==> src/rtl/fp_norm_shift.sv <==
// fp_norm_shift: multi-cycle mantissa left shifter.
// Normalises by leading-zero count or shifts by an explicit amount, at most
// STEP bits per cycle, with a valid/ready handshake and a global hold.
// Optional feature macro: FP_NORM_OVF_EN enables the shifted-out overflow flag;
// when it is undefined out_ovf is tied low.
module fp_norm_shift #(
   parameter int WIDTH = 64,
   parameter int STEP  = 8,
   localparam int SAW  = $clog2(WIDTH)
) (
   input  logic             clk,
   input  logic             reset,
   input  logic             hold,
   input  logic             in_valid,
   output logic             in_ready,
   input  logic [WIDTH-1:0] in_data,
   input  logic             in_mode,
   input  logic [SAW-1:0]   in_shamt,
   input  logic             in_sticky,
   output logic             out_valid,
   input  logic             out_ready,
   output logic [WIDTH-1:0] out_data,
   output logic [SAW:0]     out_lzc,
   output logic             out_zero,
   output logic             out_sticky,
   output logic             out_ovf
);

   localparam logic [1:0] ST_IDLE  = 2'd0;
   localparam logic [1:0] ST_SHIFT = 2'd1;
   localparam logic [1:0] ST_DONE  = 2'd2;

   localparam logic [SAW:0] LP_STEP  = (SAW+1)'(STEP);
   localparam logic [SAW:0] LP_WIDTH = (SAW+1)'(WIDTH);

   logic [1:0]       r_state;
   logic [SAW:0]     r_rem;
   logic [WIDTH-1:0] r_data;
   logic [SAW:0]     r_lzc;
   logic             r_zero;
   logic             r_sticky;

   logic [SAW:0]     w_lzc;
   logic [SAW:0]     w_rem_init;
   logic [SAW:0]     w_k;
   logic [WIDTH-1:0] w_shifted;
   logic             w_in_zero;

   // Leading-zero count of the offered operand; the highest set bit wins.
   always_comb begin
      w_lzc = LP_WIDTH;
      for (int unsigned i = 0; i < WIDTH; i++) begin
         if (in_data[i]) begin
            w_lzc = (SAW+1)'(WIDTH - 1 - i);
         end
      end
   end

   // Shift amount selection and the per-cycle shift step.
   always_comb begin
      w_in_zero  = (in_data == '0);
      w_rem_init = in_mode ? {1'b0, in_shamt} : w_lzc;
      w_k        = (r_rem > LP_STEP) ? LP_STEP : r_rem;
      w_shifted  = r_data << w_k;
   end

   assign in_ready   = (r_state == ST_IDLE) && !hold;
   assign out_valid  = (r_state == ST_DONE);
   assign out_data   = r_data;
   assign out_lzc    = r_lzc;
   assign out_zero   = r_zero;
   assign out_sticky = r_sticky;

   // Control FSM and datapath registers; hold freezes everything except reset.
   always_ff @(posedge clk) begin
      if (reset) begin
         r_state  <= ST_IDLE;
         r_rem    <= '0;
         r_data   <= '0;
         r_lzc    <= '0;
         r_zero   <= 1'b0;
         r_sticky <= 1'b0;
      end else if (!hold) begin
         case (r_state)
            ST_IDLE: begin
               if (in_valid) begin
                  r_data   <= in_data;
                  r_lzc    <= w_lzc;
                  r_zero   <= w_in_zero;
                  r_sticky <= in_sticky;
                  r_rem    <= w_rem_init;
                  if ((w_rem_init != '0) && !w_in_zero) begin
                     r_state <= ST_SHIFT;
                  end else begin
                     r_state <= ST_DONE;
                  end
               end
            end
            ST_SHIFT: begin
               r_data <= w_shifted;
               r_rem  <= r_rem - w_k;
               if (r_rem == w_k) begin
                  r_state <= ST_DONE;
               end
            end
            ST_DONE: begin
               if (out_ready) begin
                  r_state <= ST_IDLE;
               end
            end
            default: begin
               r_state <= ST_IDLE;
            end
         endcase
      end
   end

`ifdef FP_NORM_OVF_EN
   logic             r_ovf;
   logic             w_lost;

   // Any 1 in the top k bits is pushed past the MSB by this step.
   always_comb begin
      w_lost = |(r_data & ~({WIDTH{1'b1}} >> w_k));
   end

   // Sticky OR of every bit lost across the whole operation.
   always_ff @(posedge clk) begin
      if (reset) begin
         r_ovf <= 1'b0;
      end else if (!hold) begin
         if ((r_state == ST_IDLE) && in_valid) begin
            r_ovf <= 1'b0;
         end else if (r_state == ST_SHIFT) begin
            r_ovf <= r_ovf | w_lost;
         end
      end
   end

   assign out_ovf = r_ovf;
`else
   assign out_ovf = 1'b0;
`endif

endmodule
==> config.mk <==
export PLATFORM = asap7
export DESIGN_NAME = fp_norm_shift
export DESIGN_NICKNAME = d
export VERILOG_FILES = /design/src/rtl/fp_norm_shift.sv
export SDC_FILE = /design/constraint.sdc
export NUM_CORES = 1
export LEC_CHECK = 0
export ABC_AREA = 1
export BUFFER_PORTS_ARGS = -buffer_cell BUFx2_ASAP7_75t_R
export CORE_ASPECT_RATIO = 0.6
export CORE_MARGIN = 1
export CORE_UTILIZATION = 31
export CORNER = BC
export DETAILED_ROUTE_END_ITERATION = 10
export GPL_ROUTABILITY_DRIVEN = 0
export PLACE_DENSITY_LB_ADDON = 0.12
export SLEW_MARGIN = 20
export SYNTH_ARGS = -nofsm -noshare
export SYNTH_HDL_FRONTEND = slang
export SYNTH_SLANG_ARGS = --single-unit
==> constraint.sdc <==
# times in ps, capacitances in fF
create_clock -name clk -period 358 [get_ports clk]
set_clock_uncertainty 15 [all_clocks]
set_input_delay 17.9 -clock clk [delete_from_list [all_inputs] [get_ports clk]]
set_output_delay 17.9 -clock clk [all_outputs]
set_load 0.5 [all_outputs]
# Word-level counts from Yosys, hierarchy flattened
# Index checks and enable logic that the tools add are counted.
# totals
latch_bits	0
in_bits	77
ramBits	0
output_inout_bits	76
romBits	0
regBits	82
word_cells	102
memories	0
# op_classes
bitwise_logic	1
mul	0
reduce_logical	11
n_eq_ne	6
div	0
mux	75
n_shift	1
add_sub_neg	1
magnitude_cmp	1
# op_table
operator	n
7-bit two-way mux	67
64-bit case mux with 2 select lines	1
64-bit zero test	1
64-bit two-way mux	1
64-bit by 7-bit left shift with 64-bit output	1
7-bit case mux with 2 select lines	1
2-bit two-way mux	4
7-bit equality test	1
7-bit by 4-bit greater-than comparator with 1-bit output, second input constant	1
7-bit nonzero test	1
7-bit subtractor	1
2-bit case mux with 3 select lines	1
3-bit AND reduction	2
2-bit inequality test, second input constant	2
4-bit AND reduction	1
2-bit by 1-bit equality test with 1-bit output, second input constant	1
2-bit equality test, second input constant	1
1-bit logical AND	2
1-bit zero test	2
2-bit zero test	1
2-bit by 1-bit inequality test with 1-bit output, second input constant	1
2-bit nonzero test	1
1-bit NOT	1

# Longest topological paths before layout
# Gate-level depths: netlist of run 1.
# logic_depth
ltp_word	70
mapped_depth	36
mapped_depth_nobuf	36

# Worst setup path after synthesis of run 1
# No wires, ideal clock.
# synth_path
path_type	in2reg
from	in in_data[3]
to	reg r_state[1]
stages	24
t_arrival_ps	370.5
t_required_ps	331.7
setup_time_ps	11.3
path_buffers	0
setup_slack_ps	-38.8
path_cell_list	INVx3 > NAND2x1 > OA211x2 > OA211x2 > OA211x2 > OA211x2 > OA211x2 > OA211x2 > OA211x2 > OA211x2 > OA211x2 > OA211x2 > OA211x2 > OAI21x1 > AO21x1 > AOI21x1 > OAI21x1 > NAND2x2 > NAND2x2 > AOI21x1 > INVx2 > AOI21x1 > OAI21x1 > AOI21x1
# synth_between
elab_chain_cells	67
word_cells_on_any_way	69
classes_between	65 x mux; 4 x reduce/logical
# synth_rtl
item	line	rtl
start: declaration	16	input logic [WIDTH-1:0] in_data,
7-bit two-way mux (61 in series)	53	if (in_data[i]) begin
7-bit two-way mux	62	w_rem_init = in_mode ? {1'b0, in_shamt} : w_lzc;
7-bit nonzero test	92	if ((w_rem_init != '0) && !w_in_zero) begin
1-bit logical AND (*)	92	
2-bit two-way mux (*)	92	
2-bit two-way mux (*)	86	if (in_valid) begin
2-bit case mux with 3 select lines (*)	84	case (r_state)
end signal: assignment	93	r_state <= ST_SHIFT;
end signal: assignment	95	r_state <= ST_DONE;
end signal: assignment	103	r_state <= ST_DONE;
end: declaration	36	logic [1:0] r_state;
# Mark *: on every way between the ends. The rest lies on a longest branch, timed or not. The select of a mux whose other input is x is not followed.
# A chain may end at the register's enable or synchronous reset.

# Worst setup path after layout of run 1
# layout_path
from	in in_data[2]
to	reg r_state[1]
# layout_between
elab_chain_cells	68
word_cells_on_any_way	70
classes_between	66 x mux; 4 x reduce/logical
# layout_rtl
item	line
7-bit two-way mux (62 in series)	53
7-bit two-way mux	62
7-bit nonzero test	92
1-bit logical AND (*)	92
2-bit two-way mux (*)	92
2-bit two-way mux (*)	86
2-bit case mux with 3 select lines (*)	84
# Marked as above.

==> Implementation_results.wiki, run 1 <==
{| class="wikitable"
! Metric !! Value
|-
| Register bit count reported by yosys || 81
|-
| Fraction of final layout cells sized beyond drive strength 1 || 34.0%
|-
| Comb power frac || between 50% and 60%
|-
| Netlist area before placement || 118 µm²
|-
| Post-DR wirelength/cell || 2.54 µm
|-
| Leakage power of the design || 84.1 nW
|-
| Synthesis Warnings || 1
|-
| Net switching power || around 0.00056 W
|-
| Proportion of synthesized chip area in sequential cells || 20.1%
|-
| CTS tree || done
|-
| Slew at the pin with the worst max-slew slack || 156 ps
|-
| CTS Buf Count || 9
|-
| Startpoint of the worst setup timing path || in_data[2]
|-
| Source of the worst register-to-register timing path || r_rem[5]$_SDFFE_PP0P_
|-
| Cell Area, Placed || 133 µm²
|-
| Switching share of power || 37.6%
|-
| CORE AREA || 373 µm²
|-
| Final critical-path required period || around 370 ps
|-
| Die extent in x || 27.1 µm
|-
| Result of the run || complete, but fails checks
|-
| Count of distinct cell types in the synthesized netlist || 28
|-
| Fin. Hold Viols || 0
|-
| Most instantiated library cell after synthesis || AO21x1_ASAP7_75t_R
|-
| Maximum number of pins on one net before global-route repair || 69
|-
| Critical path required time || between 300 and 400 ps
|-
| Clock transition time at the flip-flop clock pins of the worst setup and hold paths || 14 ps
|-
| Initial Utilization || 31.5%
|-
| Setup crit end kind || flop
|-
| Portion of synthesized cell area occupied by the leading cell type || 20.1%
|-
| Clk network pwr share || 21.5%
|-
| Count of port buffers added during placement || 151
|-
| Clock sink count || 81
|-
| CTS max path bufs || 2
|-
| Root Buffer || BUFx8_ASAP7_75t_R
|-
| R2R Setup Slk || about 11 ps
|-
| Post-Syn Nets || 1216
|-
| Count of non-filler cells in the finished layout || around 1400
|-
| Ranking of synthesized cells by instance count || AO21x1_ASAP7_75t_R (247), INVx1_ASAP7_75t_R (169), NOR2x1_ASAP7_75t_R (134), BUFx2_ASAP7_75t_R (82), DFFHQNx1_ASAP7_75t_R (81)
|-
| Max-Slew Margin vs Limit || 51.4%
|-
| Residual antenna-violating net count after detailed routing || 0
|-
| Area enclosed by the die boundary || 464 µm²
|-
| Timing-limited maximum frequency || 2.69 GHz
|-
| Cells taking the most area after synthesis || DFFHQNx1_ASAP7_75t_R (20%), AO21x1_ASAP7_75t_R (18%), NOR2x1_ASAP7_75t_R (10%)
|-
| Element type at the critical path start || input port
|-
| Syn Inst Count || 1139
|-
| Post-synthesis to final-layout area growth || 17.7%
|-
| Post-synthesis area per instance || about 0.10 µm²
|-
| Power per standard cell area || approximately 11000 mW/mm²
|-
| Final WL || 3670 µm
|-
| # Max-Cap Violations || 0
|-
| Skew-Pair Late Insertion Delay || 46 ps
|-
| Path class of the lowest-slack min-delay path || input port to flop
|-
| Total global routing overflow || 0
|-
| Internal power || 0.000926 W
|-
| Number of core rows || 55
|-
| Vias || 10893
|-
| DP HPWL || around 2900 µm
|-
| Place WS || -71.1 ps
|-
| Post-route fraction of the period consumed by the critical path || 104%
|-
| Unrepaired setup endpoints after global routing || true
|-
| Total Routing Usage GR || 9.51%
|-
| Height of the die || 17.1 µm
|-
| Number of vias per cell || 7.53
|-
| Violations in the final reports || negative setup slack
|-
| Final nets || 1382
|-
| Main synth FF type || DFFHQNx1_ASAP7_75t_R
|-
| Final setup vio count || 4
|-
| I/O pin count || 153
|-
| Number of max-slew violations in the final report || 0
|-
| DRT iter0 DRCs || 315
|-
| Post-Layout Inst Area || 138 µm²
|-
| Diode insertion count for antenna repair || 0
|-
| Number of global-route vias before repair || 9808
|-
| Htree depth || 3
|-
| Maximum fanout count along the critical path || 3
|-
| PnR worst setup slack || -14.2 ps
|-
| Min-Delay Startpoint || in_data[27]
|-
| First-pass GRT wire length || around 5400 µm
|-
| Cell type with the largest total area after synthesis || DFFHQNx1_ASAP7_75t_R
|-
| Arrival time at the worst endpoint || 398 ps
|-
| Reg power frac || 28.1%
|-
| Post-route DRC violation count || 0
|-
| Total placed cells including tap cells || 1410
|-
| Ys async rst share || 0%
|-
| Filler cells || 2014
|-
| Iteration count of the initial detailed-routing pass || 4
|-
| Worst vdd ir || between 2 and 3 mV
|-
| Crit Path Category || input port to flop
|}
==> repair_timing <==
action | 4_1_cts | 5_1_grt
resized for setup | 17 | 6
hold buffers | 22 | 0
setup endpoints to repair | 5 | 5
pin swaps | 20 | 6
setup buffers | 0 | 0
hold endpoints to repair | 23 | 0
==> final timing paths <==
check / cells past startpoint / to
worst max-delay path: 25 / r_state[1]$_SDFFE_PP0P_
worst min-delay path: 4 / out_data[27]$_SDFFE_PP0P_
worst min register to register: 1 / out_data[56]$_SDFFE_PP0P_
worst max register to register: 15 / out_data[13]$_SDFFE_PP0P_
==> cell families (layout without fill, tap and decap cells) <==
| family | count (synthesis) | count (layout) | share of synthesized area (%) |
|---|---|---|---|
| buffers and inverters | 257 | 427 | 11.8 |
| flip-flops | 81 | 81 | 20.1 |
| AND/OR/NAND/NOR | 282 | 282 | 21.4 |
| XOR/XNOR | 1 | 1 | 0.136 |
| AO/OA/AOI/OAI | 517 | 517 | 46.6 |
| other | 1 | 1 | 0.0372 |
==> routing by layer <==
layer  global-route usage (%)  routed length (µm)  vias up
M1                          -                   -     4263
M2                       25.0                1700     5916
M3                       16.5                1530      588
M4                       2.94                 323      126
M5                       2.15                 120        0
M6                          0                   0        0
M7                          0                   0        -
==> worst max-delay path: stages <==
cell	delay, ps
BUFx12f_ASAP7_75t_R	11
INVx6_ASAP7_75t_R	5
NAND2x2_ASAP7_75t_R	5
OA211x2_ASAP7_75t_R	21
OA211x2_ASAP7_75t_R	22
OA211x2_ASAP7_75t_R	22
OA211x2_ASAP7_75t_R	22
OA211x2_ASAP7_75t_R	22
OA211x2_ASAP7_75t_R	22
OA211x2_ASAP7_75t_R	22
OA211x2_ASAP7_75t_R	22
OA211x2_ASAP7_75t_R	22
OA211x2_ASAP7_75t_R	22
OA211x2_ASAP7_75t_R	23
OAI21x1_ASAP7_75t_R	10
AO21x1_ASAP7_75t_R	15
AOI21x1_ASAP7_75t_R	9
OAI21x1_ASAP7_75t_R	14
NAND2x2_ASAP7_75t_R	10
NAND2x2_ASAP7_75t_R	10
AOI21x1_ASAP7_75t_R	14
INVx2_ASAP7_75t_R	8
AOI21x1_ASAP7_75t_R	7
OAI21x1_ASAP7_75t_R	12
AOI21x1_ASAP7_75t_R	9
==> power by group through the flow <==
stage	Combinational, W	Sequential [W]	Clock [W]
after floorplan	0.000579	0.000425	0
after global placement	0.000739	0.000428	0
after detailed placement	0.000738	0.000428	0
after CTS	0.000748	0.000417	0.000326
after global routing	0.000784	0.000419	0.000337
final	0.000749	0.000417	0.000320
==> layout by cell type, fill, tap and decap left out, types with 18 or more instances in the layout <==
cell | synthesis | final
BUFx2_ASAP7_75t_R | 82 | 167
OAI21x1_ASAP7_75t_R | 41 | 41
AND2x2_ASAP7_75t_R | 75 | 75
NAND2x1_ASAP7_75t_R | 32 | 31
AOI21x1_ASAP7_75t_R | 64 | 64
BUFx3_ASAP7_75t_R | 0 | 49
AO221x1_ASAP7_75t_R | 51 | 51
INVx1_ASAP7_75t_R | 169 | 167
AND3x1_ASAP7_75t_R | 18 | 18
OA21x2_ASAP7_75t_R | 30 | 30
OA211x2_ASAP7_75t_R | 72 | 72
AO21x1_ASAP7_75t_R | 247 | 247
DFFHQNx1_ASAP7_75t_R | 81 | 81
NOR2x1_ASAP7_75t_R | 134 | 132
==> stage by stage <==
step	total power (W)	utilization, %	hold WS [ps]	setup TNS [ps]
final	0.00149	37.1	2.39	-36.3
after global routing	0.00154	37.1	0.348	-87.0
after CTS	0.00149	37.1	0.0150	-36.6
after detailed placement	0.00117	35.8	20.3	-364
after global placement	0.00117	35.8	20.2	-358
after floorplan	0.00100	-	7.73	-135
==> flip-flops by register name, indices dropped and copies added, names as in the netlist <==
register / flops
out_data: 64
out_lzc: 7
out_sticky: 1
r_rem: 7
r_state: 2
==> layout make-up <==
type | instances | area [µm²] | area share, %
well taps | 138 | 4.02 | 2.91
flip-flops and latches | 81 | 23.6 | 17.1
inverters | 175 | 7.98 | 5.76
multi-input cells | 800 | 80.3 | 58.0
clock buffers | 15 | 2.62 | 1.90
repair buffers | 237 | 19.8 | 14.3
tie cells | 1 | 0.0437 | 0.0316
Note: power is estimated with default switching activity, not from simulation.
==> run 2, diff against run 1 <==
--- a/config.mk
+++ b/config.mk
@@ -13,6 +13,7 @@
 export CORNER = BC
 export DETAILED_ROUTE_END_ITERATION = 10
 export GPL_ROUTABILITY_DRIVEN = 0
+export HOLD_SLACK_MARGIN = 12.0
 export PLACE_DENSITY_LB_ADDON = 0.12
 export SLEW_MARGIN = 20
 export SYNTH_ARGS = -nofsm -noshare
==> constraint.sdc (replaced) <==
# times in ps, capacitances in fF
create_clock -name clk -period 375 [get_ports clk]
set_clock_uncertainty 15 [all_clocks]
set_input_delay 18.75 -clock clk [delete_from_list [all_inputs] [get_ports clk]]
set_output_delay 18.75 -clock clk [all_outputs]
set_load 0.5 [all_outputs]
==> run 2 against run 1 <==
The run now ends clean. Total power down 6.0%. Sequential power down 4%. Count of clock-buffer cells in the layout down 1. Critical endpoint is now r_state[0]$_SDFFE_PP0P_. Largest cell class unchanged. Largest power group unchanged.
==> Implementation_results.wiki, run 2 (synthesized netlist as in run 1, its figures left out) <==
{| class="wikitable"
! Metric !! Value
|-
| Internal power || 0.000863 W (was 0.000926 W)
|-
| Root Buffer || BUFx8_ASAP7_75t_R (unchanged)
|-
| Initial Utilization || 31.5% (unchanged)
|-
| Max-Slew Margin vs Limit || 49.8% (was 51.4%)
|-
| Family of cells with the greatest summed delay on the critical path || compound AO/OA/AOI/OAI gates (unchanged)
|-
| Count of port buffers added during placement || 151 (unchanged)
|-
| Total global routing overflow || 0 (unchanged)
|-
| Final nets || 1399 (was 1382)
|-
| Reg power frac || 28.6% (was 28.1%)
|-
| Clock transition time at the flip-flop clock pins of the worst setup and hold paths || 15 ps (was 14 ps)
|-
| Delay of the slowest critical-path stage || 23 ps (about the same)
|-
| Final critical-path required period || 372 ps
|-
| Unrepaired setup endpoints after global routing || true (unchanged)
|-
| Chain of cells forming the critical path || BUFx4f, INVx8, NAND2x2, OA211x2, OA211x2, OA211x2, OA211x2, OA211x2, OA211x2, OA211x2, OA211x2, OA211x2, OA211x2, OA211x2, OAI21x1, AO21x1, AOI21x1, OAI21x1, NAND2x2, NAND2x2, AOI21x1, OAI21x1, NAND3x1, AOI21x1
|-
| Number of global-route vias before repair || 9780 (was 9808)
|-
| Crit Path Category || input port to flop (unchanged)
|-
| Post-route DRC violation count || 0 (unchanged)
|-
| Height of the die || 17.1 µm (unchanged)
|-
| Final WL || 3640 µm (was 3670 µm)
|-
| Most common cell after layout, fill and taps aside || AO21x1_ASAP7_75t_R (unchanged)
|-
| Diode insertion count for antenna repair || 0 (unchanged)
|-
| Arrival time at the worst endpoint || 388 ps (was 398 ps)
|-
| Post-Layout Inst Area || 139 µm² (was 138 µm²)
|-
| Maximum fanout count along the critical path || 2 (was 3)
|-
| Master of the slowest instance on the critical path || OA211x2_ASAP7_75t_R (unchanged)
|-
| Clock sink count || 81 (unchanged)
|-
| Fraction of final layout cells sized beyond drive strength 1 || 34.9% (was 34.0%)
|-
| Leakage power of the design || 83.3 nW (was 84.1 nW)
|-
| Vias || 10991 (was 10893)
|-
| Post-DR wirelength/cell || 2.48 µm (was 2.54 µm)
|-
| CTS Buf Count || 9 (unchanged)
|-
| Number of core rows || 55 (unchanged)
|-
| Max reg flops || 64 (unchanged)
|-
| Total Routing Usage GR || 9.40% (was 9.51%)
|-
| Htree depth || 3 (unchanged)
|-
| Area enclosed by the die boundary || 464 µm² (unchanged)
|-
| DRT iter0 DRCs || 353 (was 315)
|-
| Skew-Pair Late Insertion Delay || 43 ps (was 46 ps)
|-
| Number of vias per cell || 7.51 (was 7.53)
|-
| Clk network pwr share || 20.5% (was 21.5%)
|-
| Number of buffer and inverter instances along the worst setup path || 2 (was 3)
|-
| Worst vdd ir || 2.21 mV (was 2.88 mV)
|-
| Setup crit end kind || flop (unchanged)
|-
| Timing-limited maximum frequency || 2.69 GHz
|-
| Element type at the critical path start || input port (unchanged)
|-
| Fraction of the core area covered by cells at the end of the flow || 37.2% (was 37.1%)
|-
| Post-synthesis to final-layout area growth || 17.9% (was 17.7%)
|-
| CTS tree || done (unchanged)
|-
| PnR worst setup slack || 3.39 ps (was -14.2 ps)
|-
| Residual antenna-violating net count after detailed routing || 0 (unchanged)
|-
| Fin. Hold Viols || 0 (unchanged)
|-
| Maximum number of pins on one net before global-route repair || 69 (unchanged)
|-
| Total placed cells including tap cells || 1400 (was 1410)
|-
| Power Total || 0.00140 W (was 0.00149 W)
|-
| Path class of the lowest-slack min-delay path || input port to flop (unchanged)
|-
| Power per standard cell area || 10100 mW/mm² (was 10700 mW/mm²)
|-
| Critical path required time || 392 ps (was 384 ps)
|-
| Die extent in x || 27.1 µm (unchanged)
|-
| Place WS || -54.7 ps (was -71.1 ps)
|-
| First-pass GRT wire length || 5400 µm (was 5430 µm)
|-
| DP HPWL || 2900 µm (was 2910 µm)
|-
| I/O pin count || 153 (unchanged)
|-
| Post-route fraction of the period consumed by the critical path || slightly below 100%
|-
| Iteration count of the initial detailed-routing pass || 6 (was 4)
|-
| Net switching power || 0.000533 W (was 0.000559 W)
|-
| # Max-Cap Violations || 0 (unchanged)
|-
| Cell Area, Placed || 132 µm² (was 133 µm²)
|-
| CTS max path bufs || 2 (unchanged)
|-
| Number of max-slew violations in the final report || 0 (unchanged)
|-
| Result of the run || finished, final reports clean (was complete, but fails checks)
|-
| CORE AREA || 373 µm² (unchanged)
|-
| Comb power frac || 50.9% (was 50.4%)
|-
| Count of non-filler cells in the finished layout || 1464 (was 1447)
|-
| Slew at the pin with the worst max-slew slack || 161 ps (was 156 ps)
|-
| Number of post-CTS setup repair buffers || 0 (unchanged)
|-
| Switching share of power || 38.2% (was 37.6%)
|-
| Final setup vio count || 0 (was 4)
|-
| Most common cell type on the critical path || OA211x2_ASAP7_75t_R (unchanged)
|-
| Most frequent cells in the layout || AO21x1_ASAP7_75t_R (247), BUFx2_ASAP7_75t_R (196), INVx1_ASAP7_75t_R (166) (was AO21x1_ASAP7_75t_R (247), INVx1_ASAP7_75t_R (167), BUFx2_ASAP7_75t_R (167))
|}
run 2: cell types whose count changed in the layout (fill, tap and decap cells not counted), moves of 2 or more:
cell,change
BUFx2_ASAP7_75t_R,+29
BUFx3_ASAP7_75t_R,-4
BUFx6f_ASAP7_75t_R,-4
BUFx12f_ASAP7_75t_R,-2
BUFx4f_ASAP7_75t_R,-2
run 2: per-layer routing:
layer	track usage (%)	vias to the layer above	routed length (µm)
M4	3.24	121	366
M2	25.0	5893	1680
M5	2.23	2	136
M1	-	4297	-
M6	0	0	0
M7	0	-	0
M3	15.7	678	1460
run 2: worst reg2reg max path, stage by stage, from the launching register on:
cell and delay (ps):
DFFHQNx1_ASAP7_75t_R 45, AND2x2_ASAP7_75t_R 22, AND3x1_ASAP7_75t_R 16, AO21x1_ASAP7_75t_R 20, BUFx3_ASAP7_75t_R 17, AND2x2_ASAP7_75t_R 23, BUFx6f_ASAP7_75t_R 20, AND2x2_ASAP7_75t_R 83
AO21x1_ASAP7_75t_R 20, AO221x1_ASAP7_75t_R 23, AO21x1_ASAP7_75t_R 17, OA211x2_ASAP7_75t_R 27
run 2: what timing repair did:
item	in CTS	in global routing
hold buffers	47	2
endpoints found under the setup margin	1	4
hold endpoints to repair	26	2
gates resized for setup	6	9
pin swaps	7	12
run 2: worst paths after layout:
path	start	endpoint	slack [ps]	cells after the start
max	in_data[3]	r_state[0]$_SDFFE_PP0P_	3	24
min	in_data[62]	out_lzc[1]$_SDFFE_PP0P_	16	6
max reg2reg	r_rem[4]$_SDFFE_PP0P_	out_data[18]$_SDFFE_PP0P_	27	11
min reg2reg	out_data[63]$_SDFFE_PP0P_	out_data[63]$_SDFFE_PP0P_	28	1
run 2: cell type report:
class / instances / area, µm²
clock inverters: 1 / 0.0729
flip-flops and latches: 81 / 23.6
fillers: 2057 / 234
multi-input cells: 800 / 80.3
repair buffers: 254 / 20.3
tie cells: 1 / 0.0437
inverters: 175 / 7.99
well taps: 138 / 4.02
clock buffers: 14 / 2.35
run 2: through the flow:
| stage | hold WS [ps] | TNS (ps) |
|---|---|---|
| 3_5_place_dp | 21.3 | -268 |
| 3_3_place_gp | 21.1 | -261 |
| 6_report | 15.9 | 0 |
| 2_1_floorplan | 8.58 | -57.0 |
| 5_1_grt | 12.4 | -19.3 |
| 4_1_cts | 12.1 | 0 |
run 2: power groups by stage:
stage / Combinational [W] / Clock, W / Sequential, W
final: 0.000710 / 0.000287 / 0.000399
after global routing: 0.000743 / 0.000304 / 0.000401
after CTS: 0.000708 / 0.000293 / 0.000400
after detailed placement: 0.000694 / 0 / 0.000410
after global placement: 0.000696 / 0 / 0.000410
after floorplan: 0.000552 / 0 / 0.000406
